$ cat src/rtl/rx_addr_filter.sv
// rx_addr_filter
//   Destination-MAC filter on the receive byte stream. Follows preamble/SFD,
//   compares the six destination bytes against a station-address table and
//   issues one accept/reject verdict per frame.
// Ports
//   clk, rst            receive byte clock, synchronous active-high reset
//   rxdv, rxer, rxd     receive byte stream (preamble, SFD, frame)
//   promisc, allmulti   accept-all / accept-all-multicast modes
//   tbl_we/idx/byte/data  byte-wise table write port (dropped while tbl_busy)
//   tbl_en              per-entry enable, captured at SFD
//   tbl_busy            high while destination bytes are being compared
//   vld, accept, match_idx, bcast, mcast   verdict strobe and held result
//   abort               one-cycle strobe when rxdv drops inside the address
module rx_addr_filter #(
    parameter int NADDR = 14,
    parameter int IDXW  = 4
) (
    input  logic             clk,
    input  logic             rst,
    input  logic             rxdv,
    input  logic             rxer,
    input  logic [7:0]       rxd,
    input  logic             promisc,
    input  logic             allmulti,
    input  logic             tbl_we,
    input  logic [IDXW-1:0]  tbl_idx,
    input  logic [2:0]       tbl_byte,
    input  logic [7:0]       tbl_data,
    input  logic [NADDR-1:0] tbl_en,
    output logic             tbl_busy,
    output logic             vld,
    output logic             accept,
    output logic [IDXW-1:0]  match_idx,
    output logic             bcast,
    output logic             mcast,
    output logic             abort
);

    typedef enum logic [2:0] {S_IDLE, S_PRE, S_DEST, S_DONE, S_DRAIN} state_t;

    state_t state_q, state_d;

    // Station table: entry j, byte i (byte 0 is first on the wire). Not reset.
    logic [5:0][7:0] tbl_q [NADDR];

    logic [NADDR-1:0] m_q, m_d, eq;
    logic [2:0]       cnt_q;
    logic             bc_q, bc_d;
    logic             mc_q, mc_d;
    logic             err_q, err_d;

    logic             vld_q, accept_q, bcast_q, mcast_q, abort_q;
    logic [IDXW-1:0]  idx_q, idx_d;

    logic             enter_dest;  // SFD accepted this cycle
    logic             take;        // a destination byte is sampled this cycle
    logic             verdict;     // the sampled byte is byte 5
    logic             do_abort;

    // Next-state and per-cycle control
    always_comb begin
        state_d    = state_q;
        enter_dest = 1'b0;
        take       = 1'b0;
        do_abort   = 1'b0;
        case (state_q)
            S_IDLE: begin
                if (rxdv) begin
                    if (rxd == 8'h55) begin
                        state_d = S_PRE;
                    end else if (rxd == 8'hD5) begin
                        state_d    = S_DEST;
                        enter_dest = 1'b1;
                    end
                end
            end
            S_PRE: begin
                if (!rxdv) begin
                    state_d = S_IDLE;
                end else if (rxd == 8'hD5) begin
                    state_d    = S_DEST;
                    enter_dest = 1'b1;
                end else if (rxd != 8'h55) begin
                    state_d = S_DRAIN;
                end
            end
            S_DEST: begin
                if (!rxdv) begin
                    state_d  = S_IDLE;
                    do_abort = 1'b1;
                end else begin
                    take = 1'b1;
                    if (cnt_q == 3'd5) state_d = S_DONE;
                end
            end
            S_DONE, S_DRAIN: begin
                if (!rxdv) state_d = S_IDLE;
            end
            default: state_d = S_IDLE;
        endcase
    end

    assign verdict = take && (cnt_q == 3'd5);

    // Compare result including the byte currently on the bus, so the verdict
    // can be registered on the same edge that samples byte 5.
    always_comb begin
        for (int j = 0; j < NADDR; j++) begin
            eq[j] = (tbl_q[j][cnt_q] == rxd);
        end
        m_d   = m_q & eq;
        bc_d  = bc_q & (rxd == 8'hFF);
        mc_d  = (cnt_q == 3'd0) ? rxd[0] : mc_q;
        err_d = err_q | rxer;
        // Downward scan: the last hit written is the lowest index
        idx_d = '1;
        for (int j = NADDR - 1; j >= 0; j--) begin
            if (m_d[j]) idx_d = IDXW'(j);
        end
    end

    always_ff @(posedge clk) begin
        if (rst) begin
            state_q  <= S_IDLE;
            m_q      <= '0;
            cnt_q    <= '0;
            bc_q     <= 1'b0;
            mc_q     <= 1'b0;
            err_q    <= 1'b0;
            vld_q    <= 1'b0;
            abort_q  <= 1'b0;
            accept_q <= 1'b0;
            bcast_q  <= 1'b0;
            mcast_q  <= 1'b0;
            idx_q    <= '1;
        end else begin
            state_q <= state_d;
            vld_q   <= verdict;
            abort_q <= do_abort;
            if (enter_dest) begin
                m_q   <= tbl_en;
                cnt_q <= '0;
                bc_q  <= 1'b1;
                mc_q  <= 1'b0;
                err_q <= rxer;  // error on the SFD byte counts
            end else if (take) begin
                m_q   <= m_d;
                bc_q  <= bc_d;
                mc_q  <= mc_d;
                err_q <= err_d;
                cnt_q <= cnt_q + 3'd1;
            end
            if (verdict) begin
                accept_q <= ~err_d & (promisc | bc_d | (mc_d & allmulti) | (|m_d));
                idx_q    <= idx_d;
                bcast_q  <= bc_d;
                mcast_q  <= mc_d;
            end else if (do_abort) begin
                accept_q <= 1'b0;
                idx_q    <= '1;
                bcast_q  <= 1'b0;
                mcast_q  <= 1'b0;
            end
        end
    end

    // Table writes are blocked while the compare is reading the table
    always_ff @(posedge clk) begin
        if (tbl_we && (state_q != S_DEST) && (tbl_idx < IDXW'(NADDR)) && (tbl_byte <= 3'd5)) begin
            tbl_q[tbl_idx][tbl_byte] <= tbl_data;
        end
    end

    assign tbl_busy  = (state_q == S_DEST);
    assign vld       = vld_q;
    assign accept    = accept_q;
    assign match_idx = idx_q;
    assign bcast     = bcast_q;
    assign mcast     = mcast_q;
    assign abort     = abort_q;

endmodule

$ cat config.mk
export PLATFORM = ihp-sg13g2
export DESIGN_NAME = rx_addr_filter
export DESIGN_NICKNAME = d
export VERILOG_FILES = /design/src/rtl/rx_addr_filter.sv
export SDC_FILE = /design/constraint.sdc
export NUM_CORES = 1
export LEC_CHECK = 0
export ABC_AREA = 1
export BUFFER_PORTS_ARGS = -buffer_cell sg13g2_buf_2
export CAP_MARGIN = 5
export CORE_MARGIN = 24
export CORE_UTILIZATION = 30
export CTS_BUF_LIST = sg13g2_buf_8
export CTS_CLUSTER_DIAMETER = 150
export DETAILED_ROUTE_END_ITERATION = 16
export GPL_TIMING_DRIVEN = 0
export MAX_ROUTING_LAYER = Metal4
export PLACE_DENSITY_LB_ADDON = 0.1
export SLEW_MARGIN = 20
export SYNTH_ARGS = -nofsm -noshare
export SYNTH_HDL_FRONTEND = slang
export SYNTH_SLANG_ARGS = --single-unit
export TNS_END_PERCENT = 1
$ cat constraint.sdc
create_clock -name clk -period 3 [get_ports clk]
set_input_delay 0.3 -clock clk [delete_from_list [all_inputs] [get_ports clk]]
set_output_delay 0.3 -clock clk [all_outputs]
set_load 0.005 [all_outputs]
==> results.sh, run 1 <==
export IMPL_cp_data_required_time_ns=3.30
export IMPL_final_hold_violation_count=0
export IMPL_insertion_delay_ns=0.42
export IMPL_area_growth_pct=18.6
export IMPL_fanout_violations=1
export IMPL_grt_pass1_wl_um=287000
export IMPL_slew_headroom_pct=67.7
export IMPL_rsz0062_at_grt="yes"
export IMPL_synth_comb_area_leader="simple AND/OR/NAND/NOR gates"
export IMPL_maxCapViolCount=0
export IMPL_crit_path_start="cnt_q[2]"
export IMPL_critPathKind="reg -> reg"
export IMPL_r2r_slack_ns=0.05
export IMPL_crit_end="match_idx[1]"
export IMPL_finalCritPeriodShare_pct=98.3
export IMPL_worst_slew_pin_slew_ns=0.810
export IMPL_grt_pass1_vias=31100
export IMPL_drt_iter0_drc=1704
export IMPL_worst_r2r_endpoint="match_idx[1]"
export IMPL_wl_metal3_um=108000
export IMPL_avgSynthCellArea_um2=16.4
export IMPL_power_leakage_nw=8790
export IMPL_dieArea_mm2=0.260
export IMPL_slew_viol_final=0
export IMPL_hp_class="in -> reg"
export IMPL_grt_antenna_before_repair=1
export IMPL_finalPower_mw=21.0
export IMPL_clock_skew_ns=0.0108
export IMPL_crit_top_cell="buf_4"
export IMPL_drt_metal2_wl_um=100000
export IMPL_synth_compound_gate_area_share_pct=17.0
export IMPL_coreArea_mm2=0.211
export IMPL_final_cell_mix="1105 x nand2_1, 819 x o21ai_1, 704 x tiehi, 702 x dfrbpq_1, 407 x buf_1"
export IMPL_drt_wl_total_um=213000
export IMPL_portBuffers=43
export IMPL_syn_cell_area_mm2=0.0639
export IMPL_cts_max_level=4
export IMPL_place_area_mm2=0.0714
export IMPL_synth_seq_cells=704
export IMPL_cpPeakStageDelay_ns=0.21
export IMPL_setup_violations=0
export IMPL_io_pins=54
export IMPL_start_util_pct=30.3
export IMPL_clk_pin_slew_ns=0.03
export IMPL_fmax_ghz=0.339
export IMPL_ys_types=36
export IMPL_r2r_start="cnt_q[2]"
export IMPL_drc_errors=0
export IMPL_r2r_cells=25
export IMPL_wl_metal4_um=5030
export IMPL_final_area_mm2=0.0758
export IMPL_grt_max_degree=17
export IMPL_yosysWarnings=1
export IMPL_routedWlPerCell_um=42.1
export IMPL_synth_simple_area_share_pct=19.0
export IMPL_vias=30400
export IMPL_rows=121
export IMPL_violations="fanout limit"
export IMPL_cts_tree="done"
export IMPL_fin_ws_ns=0.0519
export IMPL_synthCells=3906
export IMPL_pwr_density_cell_mw_per_mm2=277
export IMPL_status="finished, violations left"
export IMPL_synthXorXnorAreaFrac_pct=1.11
export IMPL_min_period_ns=2.95
export IMPL_ys_seq_area_share_pct=54.0
export IMPL_yosys_most_used_dff="dfrbpq_1"
export IMPL_dpl_hpwl_um=167000
export IMPL_synth_mux_area_share_pct=0
export IMPL_setup_worst_path_start_class="register"
export IMPL_root_buffer="buf_8"
export IMPL_dieWidth_um=510
export IMPL_cts_buffer_depth=3
export IMPL_cp_max_fo=8
export IMPL_num_antenna_cells=0
export IMPL_max_vdd_ir_drop_mv=18.6
export IMPL_place_gp_congestion=0.563
export IMPL_end_kind="register"
export IMPL_ant_nets=0
export IMPL_vias_per_cell=5.99
export IMPL_pre_cts_slack_ns=-2.57
export IMPL_nWellTaps=0
export IMPL_worstPathArrival_ns=3.25
export IMPL_layout_drive_gt1_share_pct=9.76
export IMPL_nNetsFinal=5111
export IMPL_numCtsBuffers=105
export IMPL_dr_pass1_iters=5
export IMPL_cp_slowest_cell="o21ai_1"
export IMPL_final_common_cell="nand2_1"
export IMPL_grt_overflow=0
export IMPL_die_h_um=510
export IMPL_grt_use_total_pct=14.4
export IMPL_cts_sinks=704
## critical path: cells and delay by family (launching register included)
kind                   cells  cell delay, ns
buffers and inverters     13            1.44
AO/OA/AOI/OAI              2            0.26
AND/OR/NAND/NOR           10            0.93
flip-flops                 1            0.18
## report_power, final
group	internal [mW]	switching, mW
combinational	0.652	1.16
clock	2.77	2.60
sequential	13.6	0.214
## stage by stage
| step | setup TNS, ns | utilization [%] | hold slack [ns] | cells |
|---|---|---|---|---|
| 5_1_grt | -0.814 | 35.9 | 0.0696 | 5073 |
| 3_3_place_gp | 0 | 32.9 | 0.274 | 4652 |
| 3_5_place_dp | -29.63 | 33.9 | 0.279 | 4932 |
| 6_report | 0 | 35.9 | 0.145 | 5073 |
| 4_1_cts | -0.0176 | 35.8 | 0.00980 | 5071 |
| 2_1_floorplan | 0 | - | 0.266 | 4609 |
## kinds of logic (layout without fill, tap and decap cells)
family                    Yosys count  count (layout)
xor gates and xnor gates           49              49
DFF                               704             704
AOI/OAI and AO/OA                1142            1142
buffers and inverters             457             921
and+or+nand+nor                  1553            1553
other                               1             704
## final cells by class
cell class                      instances  area (um2)
Multi-Input combinational cell       2744       23800
Buffer                                383        5340
Clock buffer                          113        2670
Tie cell                              704        5110
Fill cell                           13700      135000
Timing Repair Buffer                  352        3920
Inverter                               73         452
Sequential cell                       704       34500
## sequential cells by signal, indices dropped and copies added (netlist names)
name,cells
err_q,1
cnt_q,3
tbl_q,672
accept,1
abort,1
m_q,14
match_idx,4
vld,1
bc_q,1
mcast,1
state_q,3
mc_q,1
bcast,1
## how the worst min path moves through the flow
stage,from,endpoint,depth (start not counted)
floorplan,tbl_q[0][4],tbl_q[0][4],2
global placement,tbl_q[11][31],tbl_q[11][31],2
detailed placement,tbl_q[12][22],tbl_q[12][22],2
CTS,rxer,err_q,3
global route,tbl_en[10],m_q[10],3
finish,tbl_en[10],m_q[10],3
## repair_timing
action                     4_1_cts  5_1_grt
gates resized for setup        230       20
hold buffers                     0        1
setup endpoints to repair       20      175
setup buffers                   27        1
pin swaps                       28       11
hold endpoints to repair         0        1
## metal layers
metal | vias up | GRT usage (%) | part of all wire (%)
Metal5 | - | - | 0
Metal4 | 0 | 0.111 | 2.4
Metal1 | 15300 | - | -
Metal2 | 14600 | 22.5 | 47
Metal3 | 531 | 19.4 | 51
## synthesized netlist by cell type (49+ instances only)
cell type  count  area, um2
nand2_1     1109       8050
nand3_1       88        798
nand2b_1      67        608
nor2_1       126        914
buf_1        200       1450
nor2b_1       49        445
buf_8         53       1250
dfrbpq_1     704      34500
xnor2_1       49        711
a22oi_1      152       1650
inv_1         65        354
a21oi_1      112       1020
buf_2         80        726
o21ai_1      819       7430
Note: power is estimated with default switching activity, not from simulation.
==> inputs of run 2 (changes only) <==
--- a/config.mk
+++ b/config.mk
@@ -16,6 +16,7 @@
 export GPL_TIMING_DRIVEN = 0
 export MAX_ROUTING_LAYER = Metal4
 export PLACE_DENSITY_LB_ADDON = 0.1
+export SKIP_CTS_REPAIR_TIMING = 1
 export SLEW_MARGIN = 20
 export SYNTH_ARGS = -nofsm -noshare
 export SYNTH_HDL_FRONTEND = slang
==> constraint.sdc (replaced) <==
create_clock -name clk -period 3 [get_ports clk]
set_input_delay 0.45 -clock clk [delete_from_list [all_inputs] [get_ports clk]]
set_output_delay 0.45 -clock clk [all_outputs]
set_load 0.005 [all_outputs]
==> results.sh, run 2 (synthesis results as in run 1) <==
export IMPL_drt_iter0_drc=1690
export IMPL_drc_errors=0
export IMPL_ant_nets=0
export IMPL_rsz0062_at_grt="yes"
export IMPL_combPwrFrac_pct=8.6
export IMPL_min_delay_path_depth=3
export IMPL_nNetsFinal=5107
export IMPL_dpl_hpwl_um=167000
export IMPL_root_buffer="buf_8"
export IMPL_min_period_ns=3.00
export IMPL_cp_num_buf_inv=13
export IMPL_whs_ns=0.232
export IMPL_setup_worst_path_start_class="register"
export IMPL_grt_pass1_wl_um=286000
export IMPL_stdcell_count=5069
export IMPL_place_gp_congestion=0.563
export IMPL_multi_input_area_mm2=0.0238
export IMPL_vias_per_cell=5.99
export IMPL_io_pins=54
export IMPL_coreArea_mm2=0.211
export IMPL_grt_use_total_pct=14.4
export IMPL_worst_slew_pin_slew_ns=0.781
export IMPL_grt_max_degree=17
export IMPL_grt_overflow=0
export IMPL_whs_endpoint="err_q"
export IMPL_routedWlPerCell_um=42.0
export IMPL_fill_cells=13700
export IMPL_setup_violations=1
export IMPL_portBuffers=43
export IMPL_final_hold_violation_count=0
export IMPL_num_antenna_cells=0
export IMPL_numCtsBuffers=105
export IMPL_p_clk_share_pct=25.6
export IMPL_crit_top_cell="buf_4"
export IMPL_drt_wl_total_um=213000
export IMPL_cp_max_fo=8
export IMPL_fanout_violations=1
export IMPL_cp_data_required_time_ns=3.30
export IMPL_area_growth_pct=18.2
export IMPL_worstPathArrival_ns=3.30
export IMPL_grt_antenna_before_repair=1
export IMPL_pwr_density_cell_mw_per_mm2=277
export IMPL_cpPeakStageDelay_ns=0.18
export IMPL_critPathKind="reg -> reg"
export IMPL_dr_pass1_iters=5
export IMPL_grt_pass1_vias=30900
export IMPL_violations="fanout limit, setup timing"
export IMPL_r2r_slack_ns=-0.001
export IMPL_insertion_delay_ns=0.42
export IMPL_cts_sinks=704
export IMPL_crit_path_start="cnt_q[2]"
export IMPL_finalCoreUtilization_pct=35.8
export IMPL_r2r_cells=24
export IMPL_maxCapViolCount=0
export IMPL_nWellTaps=0
export IMPL_internal_power_mw=17.0
export IMPL_r2r_start="cnt_q[2]"
export IMPL_clock_skew_ns=0.0129
export IMPL_swShare_pct=18.9
export IMPL_dieWidth_um=510
export IMPL_layout_drive_gt1_share_pct=9.61
export IMPL_die_h_um=510
export IMPL_end_kind="register"
export IMPL_cts_tree="done"
export IMPL_seqPwrFrac_pct=65.8
export IMPL_cts_max_level=4
export IMPL_switchingPower_mw=3.96
export IMPL_path_cells="buf_8, inv_4, buf_4, buf_8, buf_4, buf_8, buf_4, buf_16, buf_4, buf_8, buf_2, buf_4, buf_4, a21oi_1, o21ai_1, nand2b_1, nand4_1, nor4_2, nand2_1, and2_2, nand2_2, a21oi_2, o21ai_1, nand2_1"
export IMPL_clk_pin_slew_ns=0.03
export IMPL_regArea_mm2=0.0345
export IMPL_slew_headroom_pct=68.8
export IMPL_dieArea_mm2=0.260
export IMPL_fin_ws_ns=-0.00145
export IMPL_cpLargestDelayFamily="buffers and inverters"
export IMPL_start_util_pct=30.3
export IMPL_finalPower_mw=20.9
export IMPL_worst_r2r_endpoint="match_idx[2]"
export IMPL_power_leakage_nw=8800
export IMPL_slew_viol_final=0
export IMPL_largest_reg_flops=672
export IMPL_cts_buffer_depth=3
export IMPL_top_register="tbl_q"
export IMPL_dp_cells=4932
export IMPL_fmax_ghz=0.333
export IMPL_final_cell_mix="1106 x nand2_1, 819 x o21ai_1, 704 x tiehi, 702 x dfrbpq_1, 410 x buf_1"
export IMPL_setup_tns_ns=-0.00145
export IMPL_finalCritPeriodShare_pct=100
export IMPL_vias=30400
export IMPL_final_common_cell="nand2_1"
export IMPL_holdCritStartpoint="rxer"
export IMPL_hp_class="in -> reg"
export IMPL_status="finished, violations left"
export IMPL_rows=121
export IMPL_max_vdd_ir_drop_mv=18.3
export IMPL_cp_slowest_cell="dfrbpq_1"
## run 2: cell count changes in the layout (fill, tap and decap cells not counted), sizes merged
cell	before	now
buf	847	844
dlygate4sd3	1	0
## run 2: how the worst max path moves through the flow
| stage | end | depth (start not counted) |
|---|---|---|
| 2_1_floorplan | match_idx[2] | 20 |
| 5_1_grt | match_idx[1] | 28 |
| 3_3_place_gp | match_idx[0] | 21 |
| 3_5_place_dp | match_idx[2] | 26 |
| 4_1_cts | match_idx[2] | 26 |
| 6_report | match_idx[2] | 24 |
## run 2: area by class of cell
cell class	count	area share [%]
Sequential cell	704	45.7
Multi-Input combinational cell	2744	31.5
Buffer	383	7.03
Tie cell	704	6.77
Timing Repair Buffer	348	4.89
Clock buffer	113	3.53
Inverter	73	0.598
## run 2: worst register-to-register path: cells and delay by family, from the launching register on
kind / cells / stage delay (ns)
compound gates: 4 / 0.38
buf+inv: 13 / 1.51
flops: 1 / 0.18
simple gates: 7 / 0.79
## run 2: power groups by stage
stage                     logic, mW  clock network [mW]  registers (mW)
after global routing           1.98                5.75            13.8
after global placement         1.58                   0            13.9
final                          1.80                5.37            13.8
after floorplan                1.02                   0            13.8
after CTS                      1.71                5.40            13.8
after detailed placement       1.70                   0            13.9
## run 2: per-layer routing
metal	vias up	routed length (um)	GRT usage, %
Metal5	-	0	-
Metal3	524	108000	19.3
Metal2	14600	99400	22.4
Metal4	0	5120	0.140
Metal1	15300	-	-
## run 2: metrics by stage
stage | cell area [um2] | setup WS (ns)
2_1_floorplan | 69000 | 1.09
3_3_place_gp | 69400 | 0.0680
3_5_place_dp | 71400 | -2.57
4_1_cts | 74100 | -2.59
5_1_grt | 75500 | -0.223
6_report | 75500 | -0.00145
==> inputs of run 3 (changes only) <==
--- a/config.mk
+++ b/config.mk
@@ -5,7 +5,6 @@
 export SDC_FILE = /design/constraint.sdc
 export NUM_CORES = 1
 export LEC_CHECK = 0
-export ABC_AREA = 1
 export BUFFER_PORTS_ARGS = -buffer_cell sg13g2_buf_2
 export CAP_MARGIN = 5
 export CORE_MARGIN = 24
==> results.sh, run 3 <==
export IMPL_r2r_slack_ns=-0.14
export IMPL_hp_class="in -> reg"
export IMPL_grt_overflow=0
export IMPL_clock_skew_ns=0.0206
export IMPL_rows=125
export IMPL_syn_cell_area_mm2=0.0677
export IMPL_dr_pass1_iters=5
export IMPL_fanout_violations=1
export IMPL_largest_reg_flops=672
export IMPL_root_buffer="buf_8"
export IMPL_numCtsBuffers=106
export IMPL_worst_r2r_endpoint="match_idx[1]"
export IMPL_grt_max_degree=17
export IMPL_nWellTaps=0
export IMPL_yosysWarnings=1
export IMPL_grt_pass1_vias=30300
export IMPL_grt_pass1_wl_um=357000
export IMPL_start_util_pct=30.2
export IMPL_slew_headroom_pct=66.7
export IMPL_drt_iter0_drc=3023
export IMPL_end_kind="register"
export IMPL_cts_tree="done"
export IMPL_violations="fanout limit, setup timing"
export IMPL_routedWlPerCell_um=63.3
export IMPL_synthCells=3390
export IMPL_final_hold_violation_count=0
export IMPL_max_vdd_ir_drop_mv=16.4
export IMPL_area_growth_pct=15.8
export IMPL_place_gp_congestion=0.610
export IMPL_ys_seq_area_share_pct=50.9
export IMPL_layout_drive_gt1_share_pct=10.3
export IMPL_grt_use_total_pct=18.1
export IMPL_drc_errors=0
export IMPL_final_area_mm2=0.0784
export IMPL_cts_buffer_depth=3
export IMPL_cp_data_required_time_ns=3.30
export IMPL_multi_input_area_mm2=0.0284
export IMPL_nNetsFinal=4523
export IMPL_final_cell_mix="788 x mux2_1, 704 x dfrbpq_1, 704 x tiehi, 323 x buf_1, 218 x nand2_1"
export IMPL_top_register="tbl_q"
export IMPL_fmax_ghz=0.309
export IMPL_drt_wl_total_um=284000
export IMPL_final_common_cell="mux2_1"
export IMPL_finalCritPeriodShare_pct=108
export IMPL_whs_endpoint="abort"
export IMPL_min_delay_path_depth=2
export IMPL_avgSynthCellArea_um2=20.0
export IMPL_portBuffers=29
export IMPL_yosys_most_used_dff="dfrbpq_1"
export IMPL_ant_nets=0
export IMPL_worstPathArrival_ns=3.53
export IMPL_dieWidth_um=523
export IMPL_setup_worst_path_start_class="input pin"
export IMPL_critPathKind="in -> reg"
export IMPL_holdCritStartpoint="rxdv"
export IMPL_insertion_delay_ns=0.43
export IMPL_worst_slew_pin_slew_ns=0.834
export IMPL_synth_most_common_cell="mux2_1"
export IMPL_vias=31300
export IMPL_place_area_mm2=0.0748
export IMPL_synth_top_cell_area_share_pct=50.9
export IMPL_r2r_start="cnt_q[0]"
export IMPL_vias_per_cell=6.97
export IMPL_status="finished, violations left"
export IMPL_grt_antenna_before_repair=15
export IMPL_coreArea_mm2=0.224
export IMPL_pwr_density_cell_mw_per_mm2=290
export IMPL_min_period_ns=3.23
export IMPL_cts_sinks=704
export IMPL_maxCapViolCount=0
export IMPL_setup_violations=4
export IMPL_r2r_cells=17
export IMPL_regArea_mm2=0.0345
export IMPL_dp_cells=4357
export IMPL_stdcell_count=4487
export IMPL_synth_common_cells="788 x mux2_1, 704 x dfrbpq_1, 218 x nand2_1"
export IMPL_cp_max_fo=8
export IMPL_rsz0062_at_grt="yes"
export IMPL_clk_pin_slew_ns=0.03
export IMPL_synth_seq_cells=704
export IMPL_power_leakage_nw=9510
export IMPL_dieArea_mm2=0.274
export IMPL_fin_ws_ns=-0.233
export IMPL_fill_cells=14300
export IMPL_ys_types=38
export IMPL_slew_viol_final=0
export IMPL_synth_area_leaders="dfrbpq_1 51%, mux2_1 21%, a21oi_1 2.4%"
export IMPL_io_pins=54
export IMPL_cts_max_level=4
export IMPL_dpl_hpwl_um=223000
export IMPL_die_h_um=523
export IMPL_synth_top_cell_by_area="dfrbpq_1"
[run 3: changes by cell type after synthesis, moves of 32 or more]
cell,previous run,this run
nor2_1,126,78
or2_1,0,32
inv_1,65,118
nand2_1,1109,218
o21ai_1,819,175
a21oi_1,112,182
a221oi_1,16,58
nand2b_1,67,116
mux2_1,0,788
[run 3: cell families (layout without fill, tap and decap cells)]
kind of cell	Yosys count	after routing	synth area share, %
XOR/XNOR	38	38	0.815
AND/OR/NAND/NOR	792	792	10.7
multiplexers	797	797	21.6
buffers and inverters	484	877	7.24
flip-flops	704	704	50.9
AO/OA/AOI/OAI	574	574	8.65
other	1	705	0.0107
[run 3: worst max-delay path by stage]
stage / startpoint / end / slack [ns] / depth (start not counted)
after global routing: cnt_q[1] / match_idx[1] / -0.22 / 21
after floorplan: rxd[4] / match_idx[1] / 1.18 / 11
after global placement: rxd[1] / match_idx[1] / -0.84 / 11
final: rxd[6] / match_idx[0] / -0.23 / 11
after detailed placement: cnt_q[1] / match_idx[0] / -2.62 / 20
after CTS: cnt_q[1] / match_idx[0] / -2.66 / 20
[run 3: final cells by class]
type                            instances  share of cell area [%]
Antenna cell                            1                 0.00694
Buffer                                363                    5.43
Clock inverter                          1                  0.0139
Clock buffer                          114                    3.43
Tie cell                              704                    6.52
Multi-Input combinational cell       2201                    36.2
Sequential cell                       704                    44.0
Timing Repair Buffer                  278                    3.57
Inverter                              121                   0.865
[run 3: worst max-delay path: stages]
cell	delay, ns
buf_1	0.10
buf_2	0.18
buf_1	0.42
buf_1	0.41
buf_1	0.60
xnor2_1	0.21
nand4_1	0.33
nor3_1	0.37
a21oi_2	0.22
o21ai_1	0.14
a22oi_1	0.09
[run 3: power breakdown]
part | switching [mW] | internal (mW) | total, mW
clock network | 2.73 | 2.80 | 5.54
logic | 2.13 | 1.21 | 3.34
registers | 0.249 | 13.6 | 13.9
[run 3: layer usage]
metal	up-vias	GRT usage [%]	wire, um
Metal4	0	0.785	18800
Metal5	-	-	0
Metal2	15800	29.2	128000
Metal1	14000	-	-
Metal3	1443	23.0	137000
[run 3: through the flow]
step / power (mW) / utilization, % / setup WS (ns) / hold slack (ns) / setup TNS (ns)
CTS: 22.6 / 34.5 / -2.66 / 0.143 / -37.53
floorplan: 15.7 / - / 1.18 / 0.278 / 0
global placement: 16.9 / 32.6 / -0.839 / 0.290 / -4.83
global route: 23.2 / 35.0 / -0.223 / 0.115 / -0.705
detailed placement: 17.2 / 33.3 / -2.62 / 0.306 / -37.25
finish: 22.7 / 35.0 / -0.233 / 0.224 / -0.554
